==> src/rtl/cache_pkg.sv <==
// rtl/cache_pkg.sv - shared widths, state encoding and request type for the cache request driver
package cache_pkg;

  localparam int CACHE_ADDR_WIDTH  = 8;
  localparam int CACHE_DATA_WIDTH  = 8;
  localparam int CACHE_QUEUE_DEPTH = 4;
  localparam int CACHE_TIMEOUT     = 16;

  typedef enum logic [1:0] {
    IDLE  = 2'd0,
    ISSUE = 2'd1,
    WAIT  = 2'd2,
    RESP  = 2'd3
  } drv_state_t;

  typedef struct packed {
    logic                        we;
    logic [CACHE_ADDR_WIDTH-1:0] addr;
    logic [CACHE_DATA_WIDTH-1:0] wdata;
  } cache_req_t;

endpackage

==> src/rtl/req_fifo.sv <==
// rtl/req_fifo.sv - request queue with registered storage; head is the oldest entry
module req_fifo #(
  parameter int WIDTH = 17,
  parameter int DEPTH = 4
) (
  input  logic             clk,
  input  logic             rst,
  input  logic             push,
  input  logic             pop,
  input  logic [WIDTH-1:0] din,
  output logic [WIDTH-1:0] head,
  output logic             full,
  output logic             empty
);

  localparam int AW = $clog2(DEPTH);

  logic [WIDTH-1:0] mem [DEPTH];
  logic [AW-1:0]    wr_ptr;
  logic [AW-1:0]    rd_ptr;
  logic [AW:0]      count;
  logic             do_push;
  logic             do_pop;

  // full/empty come from the count only, so a same-cycle pop never frees a slot early
  assign full    = (count == (AW+1)'(DEPTH));
  assign empty   = (count == '0);
  assign do_push = push && !full;
  assign do_pop  = pop && !empty;
  assign head    = mem[rd_ptr];

  always_ff @(posedge clk or negedge rst) begin
    if (!rst) begin
      wr_ptr <= '0;
      rd_ptr <= '0;
      count  <= '0;
    end else begin
      if (do_push) wr_ptr <= wr_ptr + 1'b1;
      if (do_pop)  rd_ptr <= rd_ptr + 1'b1;
      case ({do_push, do_pop})
        2'b10:   count <= count + 1'b1;
        2'b01:   count <= count - 1'b1;
        default: count <= count;
      endcase
    end
  end

  always_ff @(posedge clk) begin
    if (do_push) mem[wr_ptr] <= din;
  end

endmodule

==> src/rtl/cache_req_driver.sv <==
// rtl/cache_req_driver.sv - queues CPU requests and drives them one at a time onto the cache re/we/done handshake
module cache_req_driver
  import cache_pkg::*;
#(
  parameter int ADDR_WIDTH     = CACHE_ADDR_WIDTH,
  parameter int DATA_WIDTH     = CACHE_DATA_WIDTH,
  parameter int QUEUE_DEPTH    = CACHE_QUEUE_DEPTH,
  parameter int TIMEOUT_CYCLES = CACHE_TIMEOUT
) (
  input  logic                  clk,
  input  logic                  rst,
  input  logic                  req_valid,
  output logic                  req_ready,
  input  logic                  req_we,
  input  logic [ADDR_WIDTH-1:0] req_addr,
  input  logic [DATA_WIDTH-1:0] req_wdata,
  output logic                  cache_re,
  output logic                  cache_we,
  output logic [ADDR_WIDTH-1:0] cache_addr,
  output logic [DATA_WIDTH-1:0] cache_wdata,
  input  logic [DATA_WIDTH-1:0] cache_rdata,
  input  logic                  cache_done,
  input  logic                  cache_op_in_progress,
  output logic                  resp_valid,
  input  logic                  resp_ready,
  output logic [DATA_WIDTH-1:0] resp_rdata,
  output logic                  resp_we,
  output logic                  resp_timeout,
  output logic                  busy,
  output logic                  spurious_done
);

  localparam int REQ_W = 1 + ADDR_WIDTH + DATA_WIDTH;
  localparam int CW    = $clog2(TIMEOUT_CYCLES);
  localparam logic [CW-1:0] CNT_LAST = CW'(TIMEOUT_CYCLES - 1);

  drv_state_t            state;
  logic [CW-1:0]         cnt;
  logic                  op_we;
  logic [ADDR_WIDTH-1:0] op_addr;
  logic [DATA_WIDTH-1:0] op_wdata;

  logic                  fifo_full;
  logic                  fifo_empty;
  logic                  fifo_push;
  logic                  fifo_pop;
  logic [REQ_W-1:0]      fifo_head;
  logic                  head_we;
  logic [ADDR_WIDTH-1:0] head_addr;
  logic [DATA_WIDTH-1:0] head_wdata;

  assign req_ready  = !fifo_full;
  assign fifo_push  = req_valid && !fifo_full;
  assign fifo_pop   = (state == IDLE) && !fifo_empty && !cache_op_in_progress;
  assign head_we    = fifo_head[REQ_W-1];
  assign head_addr  = fifo_head[DATA_WIDTH +: ADDR_WIDTH];
  assign head_wdata = fifo_head[DATA_WIDTH-1:0];

  assign cache_addr  = op_addr;
  assign cache_wdata = op_wdata;
  assign busy        = (state != IDLE) || !fifo_empty;

  req_fifo #(
    .WIDTH (REQ_W),
    .DEPTH (QUEUE_DEPTH)
  ) u_req_fifo (
    .clk   (clk),
    .rst   (rst),
    .push  (fifo_push),
    .pop   (fifo_pop),
    .din   ({req_we, req_addr, req_wdata}),
    .head  (fifo_head),
    .full  (fifo_full),
    .empty (fifo_empty)
  );

  always_ff @(posedge clk or negedge rst) begin
    if (!rst) begin
      state         <= IDLE;
      cnt           <= '0;
      op_we         <= 1'b0;
      op_addr       <= '0;
      op_wdata      <= '0;
      cache_re      <= 1'b0;
      cache_we      <= 1'b0;
      resp_valid    <= 1'b0;
      resp_rdata    <= '0;
      resp_we       <= 1'b0;
      resp_timeout  <= 1'b0;
      spurious_done <= 1'b0;
    end else begin
      // a done outside WAIT cannot belong to our request; flag it and otherwise ignore it
      if (cache_done && (state != WAIT)) spurious_done <= 1'b1;

      case (state)
        IDLE: begin
          if (fifo_pop) begin
            op_we    <= head_we;
            op_addr  <= head_addr;
            op_wdata <= head_wdata;
            cache_re <= !head_we;
            cache_we <= head_we;
            state    <= ISSUE;
          end
        end
        ISSUE: begin
          cache_re <= 1'b0;
          cache_we <= 1'b0;
          cnt      <= '0;
          state    <= WAIT;
        end
        WAIT: begin
          // done takes priority over a timeout expiring in the same cycle
          if (cache_done) begin
            resp_valid   <= 1'b1;
            resp_rdata   <= op_we ? '0 : cache_rdata;
            resp_we      <= op_we;
            resp_timeout <= 1'b0;
            state        <= RESP;
          end else if (cnt == CNT_LAST) begin
            resp_valid   <= 1'b1;
            resp_rdata   <= '0;
            resp_we      <= op_we;
            resp_timeout <= 1'b1;
            state        <= RESP;
          end else begin
            cnt <= cnt + 1'b1;
          end
        end
        RESP: begin
          if (resp_ready) begin
            resp_valid <= 1'b0;
            state      <= IDLE;
          end
        end
        default: state <= IDLE;
      endcase
    end
  end

endmodule

==> config.mk <==
export PLATFORM = ihp-sg13g2
export DESIGN_NAME = cache_req_driver
export DESIGN_NICKNAME = d
export VERILOG_FILES = /design/src/rtl/cache_pkg.sv /design/src/rtl/req_fifo.sv /design/src/rtl/cache_req_driver.sv
export SDC_FILE = /design/constraint.sdc
export NUM_CORES = 1
export LEC_CHECK = 0
export BUFFER_PORTS_ARGS = -buffer_cell sg13g2_buf_4
export CAP_MARGIN = 20
export CORE_MARGIN = 30
export CORE_UTILIZATION = 30
export DETAILED_ROUTE_END_ITERATION = 8
export HOLD_SLACK_MARGIN = 0.03
export SLEW_MARGIN = 20
export SYNTH_ARGS = -nofsm -noshare
export SYNTH_HDL_FRONTEND = slang
export SYNTH_SLANG_ARGS = --single-unit
==> constraint.sdc <==
create_clock -name clk -period 1.3 [get_ports clk]
set_clock_uncertainty 0.1 [all_clocks]
set_input_delay 0.13 -clock clk [delete_from_list [all_inputs] [get_ports clk]]
set_output_delay 0.13 -clock clk [all_outputs]
set_load 0.02 [all_outputs]
# Word level (Yosys, flattened, before mapping)
# Memory sizes are Yosys's and may differ from the RTL's.
# Cells that the tools add are included.
dict set report totals {
  register_bits 44
  ram_bits 68
  in_bits 31
  word_cells 84
  n_memories 1
}
# name depth word_bits rd rd_clocked_by_memory_dff wr line_no
set mem_list {}
lappend mem_list {u_req_fifo.mem 4 17 1 0 1 req_fifo.sv:18} ;# logic [WIDTH-1:0] mem [DEPTH];
dict set report classes {
  addsub 5
  eq_ne 13
  muxes 25
  n_reduce_logical 25
}
# operator count
set op_table {}
lappend op_table {{8-bit 2-to-1 mux} 3}
lappend op_table {{2-bit nonzero test} 6}
lappend op_table {{1-bit 2-to-1 mux} 10}
lappend op_table {{3-bit AND reduction} 3}
lappend op_table {{2-bit 2-to-1 mux} 4}
lappend op_table {{4-bit 2-to-1 mux} 2}
lappend op_table {{2-bit != test, second input constant} 4}
lappend op_table {{2-bit one-hot mux with 4 select lines} 1}
lappend op_table {{4-bit one-hot mux with 2 select lines} 1}
lappend op_table {{2-bit equality test, second input constant} 3}
lappend op_table {{1-bit logical AND} 6}
lappend op_table {{1-bit one-hot mux with 2 select lines} 3}
lappend op_table {{3-bit one-hot mux with 2 select lines} 1}
lappend op_table {{2-bit AND reduction} 3}
lappend op_table {{2-bit by 1-bit adder with 2-bit output, second input constant} 2}
lappend op_table {{4-bit by 1-bit adder with 4-bit output, second input constant} 1}
lappend op_table {{2-bit by 1-bit equality test with 1-bit output, second input constant} 2}
lappend op_table {{4-bit equality test, second input constant} 1}
lappend op_table {{1-bit logical NOT} 4}
lappend op_table {{3-bit by 1-bit adder with 3-bit output, second input constant} 1}
lappend op_table {{3-bit equality test, second input constant} 1}
lappend op_table {{3-bit logical NOT} 1}
lappend op_table {{3-bit != test, second input constant} 1}
lappend op_table {{3-bit by 1-bit subtractor with 3-bit output, second input constant} 1}
lappend op_table {{other kinds (3)} 3}

# Logic depth before layout (Yosys ltp)
dict set report depth {
  depth_word 7
  ltp_mapped 7
}

# By module
# Synthesis repeated with hierarchy kept, for this count alone.
dict set report hier_totals {
  hier_cells 351
  area_unflattened_um2 9131.8
}
# module n_inst cells_per_inst area_each_um2 seq_area_each_um2
set modules_own_cells {}
lappend modules_own_cells {req_fifo 1 213 6167.1 3674.2}
lappend modules_own_cells {cache_req_driver 1 138 2964.6 1812.6}

# Least setup slack after synthesis
# Ideal clock, no wire load.
dict set report synth_timing {
  path_kind {reg-to-reg}
  startpoint {reg u_req_fifo.count[0]}
  endpoint {mem u_req_fifo.mem[1][10]}
  setup_ns 0.122
  arrival_time_ns 0.865
  path_slack_ns 0.213
  path_stages_with_launch 8
  path_buffers 3
  cell_sequence {dfrbpq_1 buf_16 nor2_2 a21oi_2 nor2b_2 buf_8 buf_16 mux2_1}
}
dict set report synth_between {
  elab_chain_len 6
}
# item line_no
set synth_rtl {}
lappend synth_rtl {{start, declared} req_fifo.sv:21} ;# logic [AW:0] count;
lappend synth_rtl {{start signal, assigned} req_fifo.sv:41} ;# 2'b10: count <= count + 1'b1;
lappend synth_rtl {{start signal, assigned} req_fifo.sv:42} ;# 2'b01: count <= count - 1'b1;
lappend synth_rtl {{start signal, assigned} req_fifo.sv:43} ;# default: count <= count;
lappend synth_rtl {{3-bit equality test *} req_fifo.sv:26} ;# assign full = (count == (AW+1)'(DEPTH));
lappend synth_rtl {{1-bit logical NOT *} {req_fifo.sv:28, cache_req_driver.sv:53}}
lappend synth_rtl {{1-bit logical AND} cache_req_driver.sv:53} ;# assign fifo_push = req_valid && !fifo_full;
lappend synth_rtl {{1-bit logical AND *} req_fifo.sv:28} ;# assign do_push = push && !full;
lappend synth_rtl {{1-bit 2-to-1 mux *} req_fifo.sv:49} ;# if (do_push) mem[wr_ptr] <= din;
lappend synth_rtl {{1-bit 2-to-1 mux (implied by the code) *} req_fifo.sv:49}
lappend synth_rtl {{end, declared} req_fifo.sv:18}
# Every way passes the cells marked *; elsewhere a longest branch is shown, timed or not.

# Worst setup path in the final report
dict set report layout_timing {
  startpoint {reg u_req_fifo.count[0]}
  endpoint {mem u_req_fifo.mem[1][5]}
}
# The elaborated chain is that of the path after synthesis.

==> flow_metrics.env <==
export IMPL_drt_metal2_wl_um=9090
export IMPL_rsz_0062_raised_after_global_routing="false"
export IMPL_metal4_length_um=92
export IMPL_clk_pin_slew_ns=0.03
export IMPL_placementRows=46
export IMPL_layout_setup_ws_ns=0.106
export IMPL_synthesis_warnings=1
export IMPL_design_portCount=63
export IMPL_power_density_nw_per_um2=1220
export IMPL_ys_dominant_reg_cell="dfrbpq_1"
export IMPL_fp_dieW_um=236
export IMPL_ctsRootBufferMaster="buf_8"
export IMPL_detail_route_iter0_violations=71
export IMPL_cap_viol_max_count=0
export IMPL_netlist_top_cells_count="112 x dfrbpq_1, 81 x mux2_1, 34 x nand2_1, 18 x o21ai_1, 17 x mux4_1"
export IMPL_report_final_setup_viol=0
export IMPL_dp_hpwl_um=12900
export IMPL_detail_route_drc_violations=0
export IMPL_syn_instance_count=357
export IMPL_yosysTopAreaCell="dfrbpq_1"
export IMPL_area_growth_syn_to_layout_pct=26.9
export IMPL_detail_route_wirelength_um=16300
export IMPL_number_of_antenna_violations_at_the_first_check_in_global_routing=0
export IMPL_largest_net_degree_at_the_start_of_global_routing=17
export IMPL_antenna_cells=0
export IMPL_muxShareOfSynthArea_pct=24.2
export IMPL_synth_seq_area_share_pct=58.8
export IMPL_critPathMaxStageDelay_ns=0.22
export IMPL_path_class="flop to flop"
export IMPL_final_fill_count=1819
export IMPL_fin_tns_setup_ns=0
export IMPL_hp_class="primary input to flop"
export IMPL_worst_path_max_delay_cell="mux2_2"
export IMPL_cts_root_to_sink_buffers=2
export IMPL_end_kind="flop"
export IMPL_synth_compound_area_share_pct=3.60
export IMPL_crit_path_cell_trace="nor2_2 -> a21oi_2 -> nor2b_2 -> buf_1 -> mux2_2"
export IMPL_seq_area_um2=5490
export IMPL_failed_checks="max-fanout violations"
export IMPL_crit_fanout=6
export IMPL_number_of_post_cts_setup_repair_buffers=0
export IMPL_drv_fanout=1
export IMPL_final_period_utilization_pct=91.8
export IMPL_cts_tree="done"
export IMPL_worst_setup_path_start_kind="flop"
export IMPL_post_route_min_period_ns=1.19
export IMPL_power_ir_vdd_worst_v=0.0106
export IMPL_yosysUniqueCellTypes=35
export IMPL_grt_usage_pct=4.10
export IMPL_metal3RoutedLength_um=7150
export IMPL_core_um2=30500
export IMPL_via_count_of_the_first_global_routing_pass=3478
export IMPL_final_nets=579
export IMPL_first_pass_grt_wire_length_um=25400
export IMPL_topRoutingLayerUsed="Metal4"
export IMPL_htree_num_levels=4
export IMPL_post_drt_wl_per_cell_um=29.9
export IMPL_syn_avg_cell_area_um2=26.1
export IMPL_detail_route_antenna_nets=0
export IMPL_most_used_standard_cell_by_instance_count_after_synthesis="dfrbpq_1"
export IMPL_static_leakage_power_uw=1.27
export IMPL_total_power_uw=14500
export IMPL_detailedPlace_worstSlack_ns=0.0353
export IMPL_core_occupancy_in_the_finished_layout_pct=38.7
export IMPL_cp_data_required_time_ns=1.37
export IMPL_gp_congestion=0.491
export IMPL_yosys_register_bits=112
export IMPL_initial_utilization_pct=30.5
export IMPL_timing_critical_path_arrival_ns=1.27
export IMPL_grt_ovfl_total=0
export IMPL_final_max_slew_violation_count=0
export IMPL_dieHeight_um=236
export IMPL_run_status="finished with violations"
export IMPL_taps=0
export IMPL_place_port_buffers=62
export IMPL_numCtsBuffers=17
export IMPL_dr_total_vias=3109
export IMPL_timing_fmax_mhz=838
export IMPL_worst_skew_pair_late_latency_ns=0.30
export IMPL_multi_input_comb_area_um2=3270
export IMPL_timing_critical_path_buf_inv=1
export IMPL_yosys_area_share_xor_xnor_pct=0.778
export IMPL_design_die_area_um2=55900
export IMPL_drtPass1Iterations=4
export IMPL_critical_path_top_delay_family="simple AND/OR/NAND/NOR gates"
export IMPL_synth_area_top_cells="dfrbpq_1 59%, mux2_1 16%, mux4_1 6.9%, buf_8 3.0%, nand2_1 2.6%"
export IMPL_clock_sink_count=112
export IMPL_finalHoldViolations=0
export IMPL_drive_above_1_share_pct=20.5
export IMPL_synthDominantCellAreaShare_pct=58.8
export IMPL_timing_worst_slew_pin_value_ns=0.366
export IMPL_synthSimpleGateAreaFrac_pct=6.46
export IMPL_avgViaCountPerCell=5.69
export IMPL_timing_max_slew_rel_slack_pct=85.4
export IMPL_synth_comb_area_leader="multiplexers"
export IMPL_post_synthesis_instance_area_um2=9330
sequential cells by signal (all words and copies together), names as in the netlist:
name / cells
cache_re: 1
u_req_fifo.count: 3
state: 2
u_req_fifo.mem: 68
cnt: 4
u_req_fifo.rd_ptr: 2
resp_timeout: 1
resp_we: 1
resp_rdata: 8
spurious_done: 1
resp_valid: 1
cache_wdata: 8
cache_we: 1
cache_addr: 8
op_we: 1
u_req_fifo.wr_ptr: 2
cell usage in the layout, fill, tap and decap left out:
| cell type | count |
|---|---|
| a221oi_1 | 2 |
| nor4_1 | 1 |
| nand2_2 | 1 |
| tiehi | 68 |
| nand2b_1 | 4 |
| and2_1 | 1 |
| nor2b_1 | 7 |
| nor3_2 | 2 |
| a21oi_1 | 2 |
| buf_1 | 24 |
| and4_1 | 1 |
| a21oi_2 | 2 |
| a21o_1 | 5 |
| inv_1 | 6 |
| nor2b_2 | 2 |
| nand3b_1 | 2 |
| mux2_1 | 81 |
| nor2_2 | 2 |
| buf_2 | 9 |
| dlygate4sd3_1 | 29 |
| buf_8 | 7 |
| or3_1 | 1 |
| xnor2_1 | 3 |
| nor2_1 | 5 |
| xor2_1 | 2 |
| mux4_1 | 17 |
| or2_1 | 1 |
| nand3_1 | 1 |
| o21ai_1 | 18 |
| nand2_1 | 33 |
| buf_16 | 16 |
| nor3_1 | 4 |
| and3_1 | 1 |
| mux2_2 | 7 |
| buf_4 | 64 |
| a22oi_1 | 3 |
| dfrbpq_1 | 112 |
tightest hold or removal path: cells and delay by family:
kind            cells  cell delay [ns]
compound gates      2             0.16
buf+inv             1             0.07
simple gates        1             0.05
kinds of logic after synthesis:
family                 count (synthesis)
AO/OA/AOI/OAI                         32
flip-flops                           112
buffers and inverters                 33
XOR/XNOR                               5
multiplexers                         105
other                                  1
AND/OR/NAND/NOR                       69
final timing paths:
kind                            cells past startpoint                            start  slack (ns)                         endpoint
worst max-delay path                                5  u_req_fifo.count[0]$_DFFE_PN0P_        0.11   u_req_fifo.mem[1][5]$_DFFE_PP_
worst min-delay path                                4             cache_op_in_progress        0.05  u_req_fifo.count[1]$_DFFE_PN0P_
worst max register to register                      5  u_req_fifo.count[0]$_DFFE_PN0P_        0.11   u_req_fifo.mem[1][5]$_DFFE_PP_
worst min register to register                      1        spurious_done$_DFFE_PN0P_        0.18        spurious_done$_DFFE_PN0P_
max in group asynchronous                           4                              rst        0.40       cache_wdata[6]$_DFFE_PN0P_
min in group asynchronous                           2                              rst        0.33        spurious_done$_DFFE_PN0P_
final cells by class:
| type | count | share of cell area, % |
|---|---|---|
| tie | 68 | 4.17 |
| inverter | 6 | 0.276 |
| sequential | 112 | 46.4 |
| multi-input combinational | 211 | 27.6 |
| timing repair buffer | 132 | 15.2 |
| clock buffer | 17 | 6.33 |
what timing repair did:
item,in CTS,in global routing
resized for setup,0,2
endpoints found under the setup margin,0,11
hold buffers,29,0
hold endpoints to repair,86,0
report_power, final:
group          total, µW  internal [µW]  switching, µW
sequential          7650           7000            649
combinational       4040           2480           1560
clock               2770           1840            931
per-layer routing:
metal	track usage, %	up-vias
Metal3	6.57	28
Metal5	0	-
Metal2	10.2	1404
Metal4	0	0
Metal1	-	1677
stage by stage:
stage,std cells,area (µm²),hold WS [ns]
after floorplan,424,9810,0.127
after global placement,500,10600,0.176
after detailed placement,500,10600,0.178
after CTS,546,11800,0.0395
after global routing,546,11800,0.0376
final,546,11800,0.0495
(Power assumes the default switching activity.)
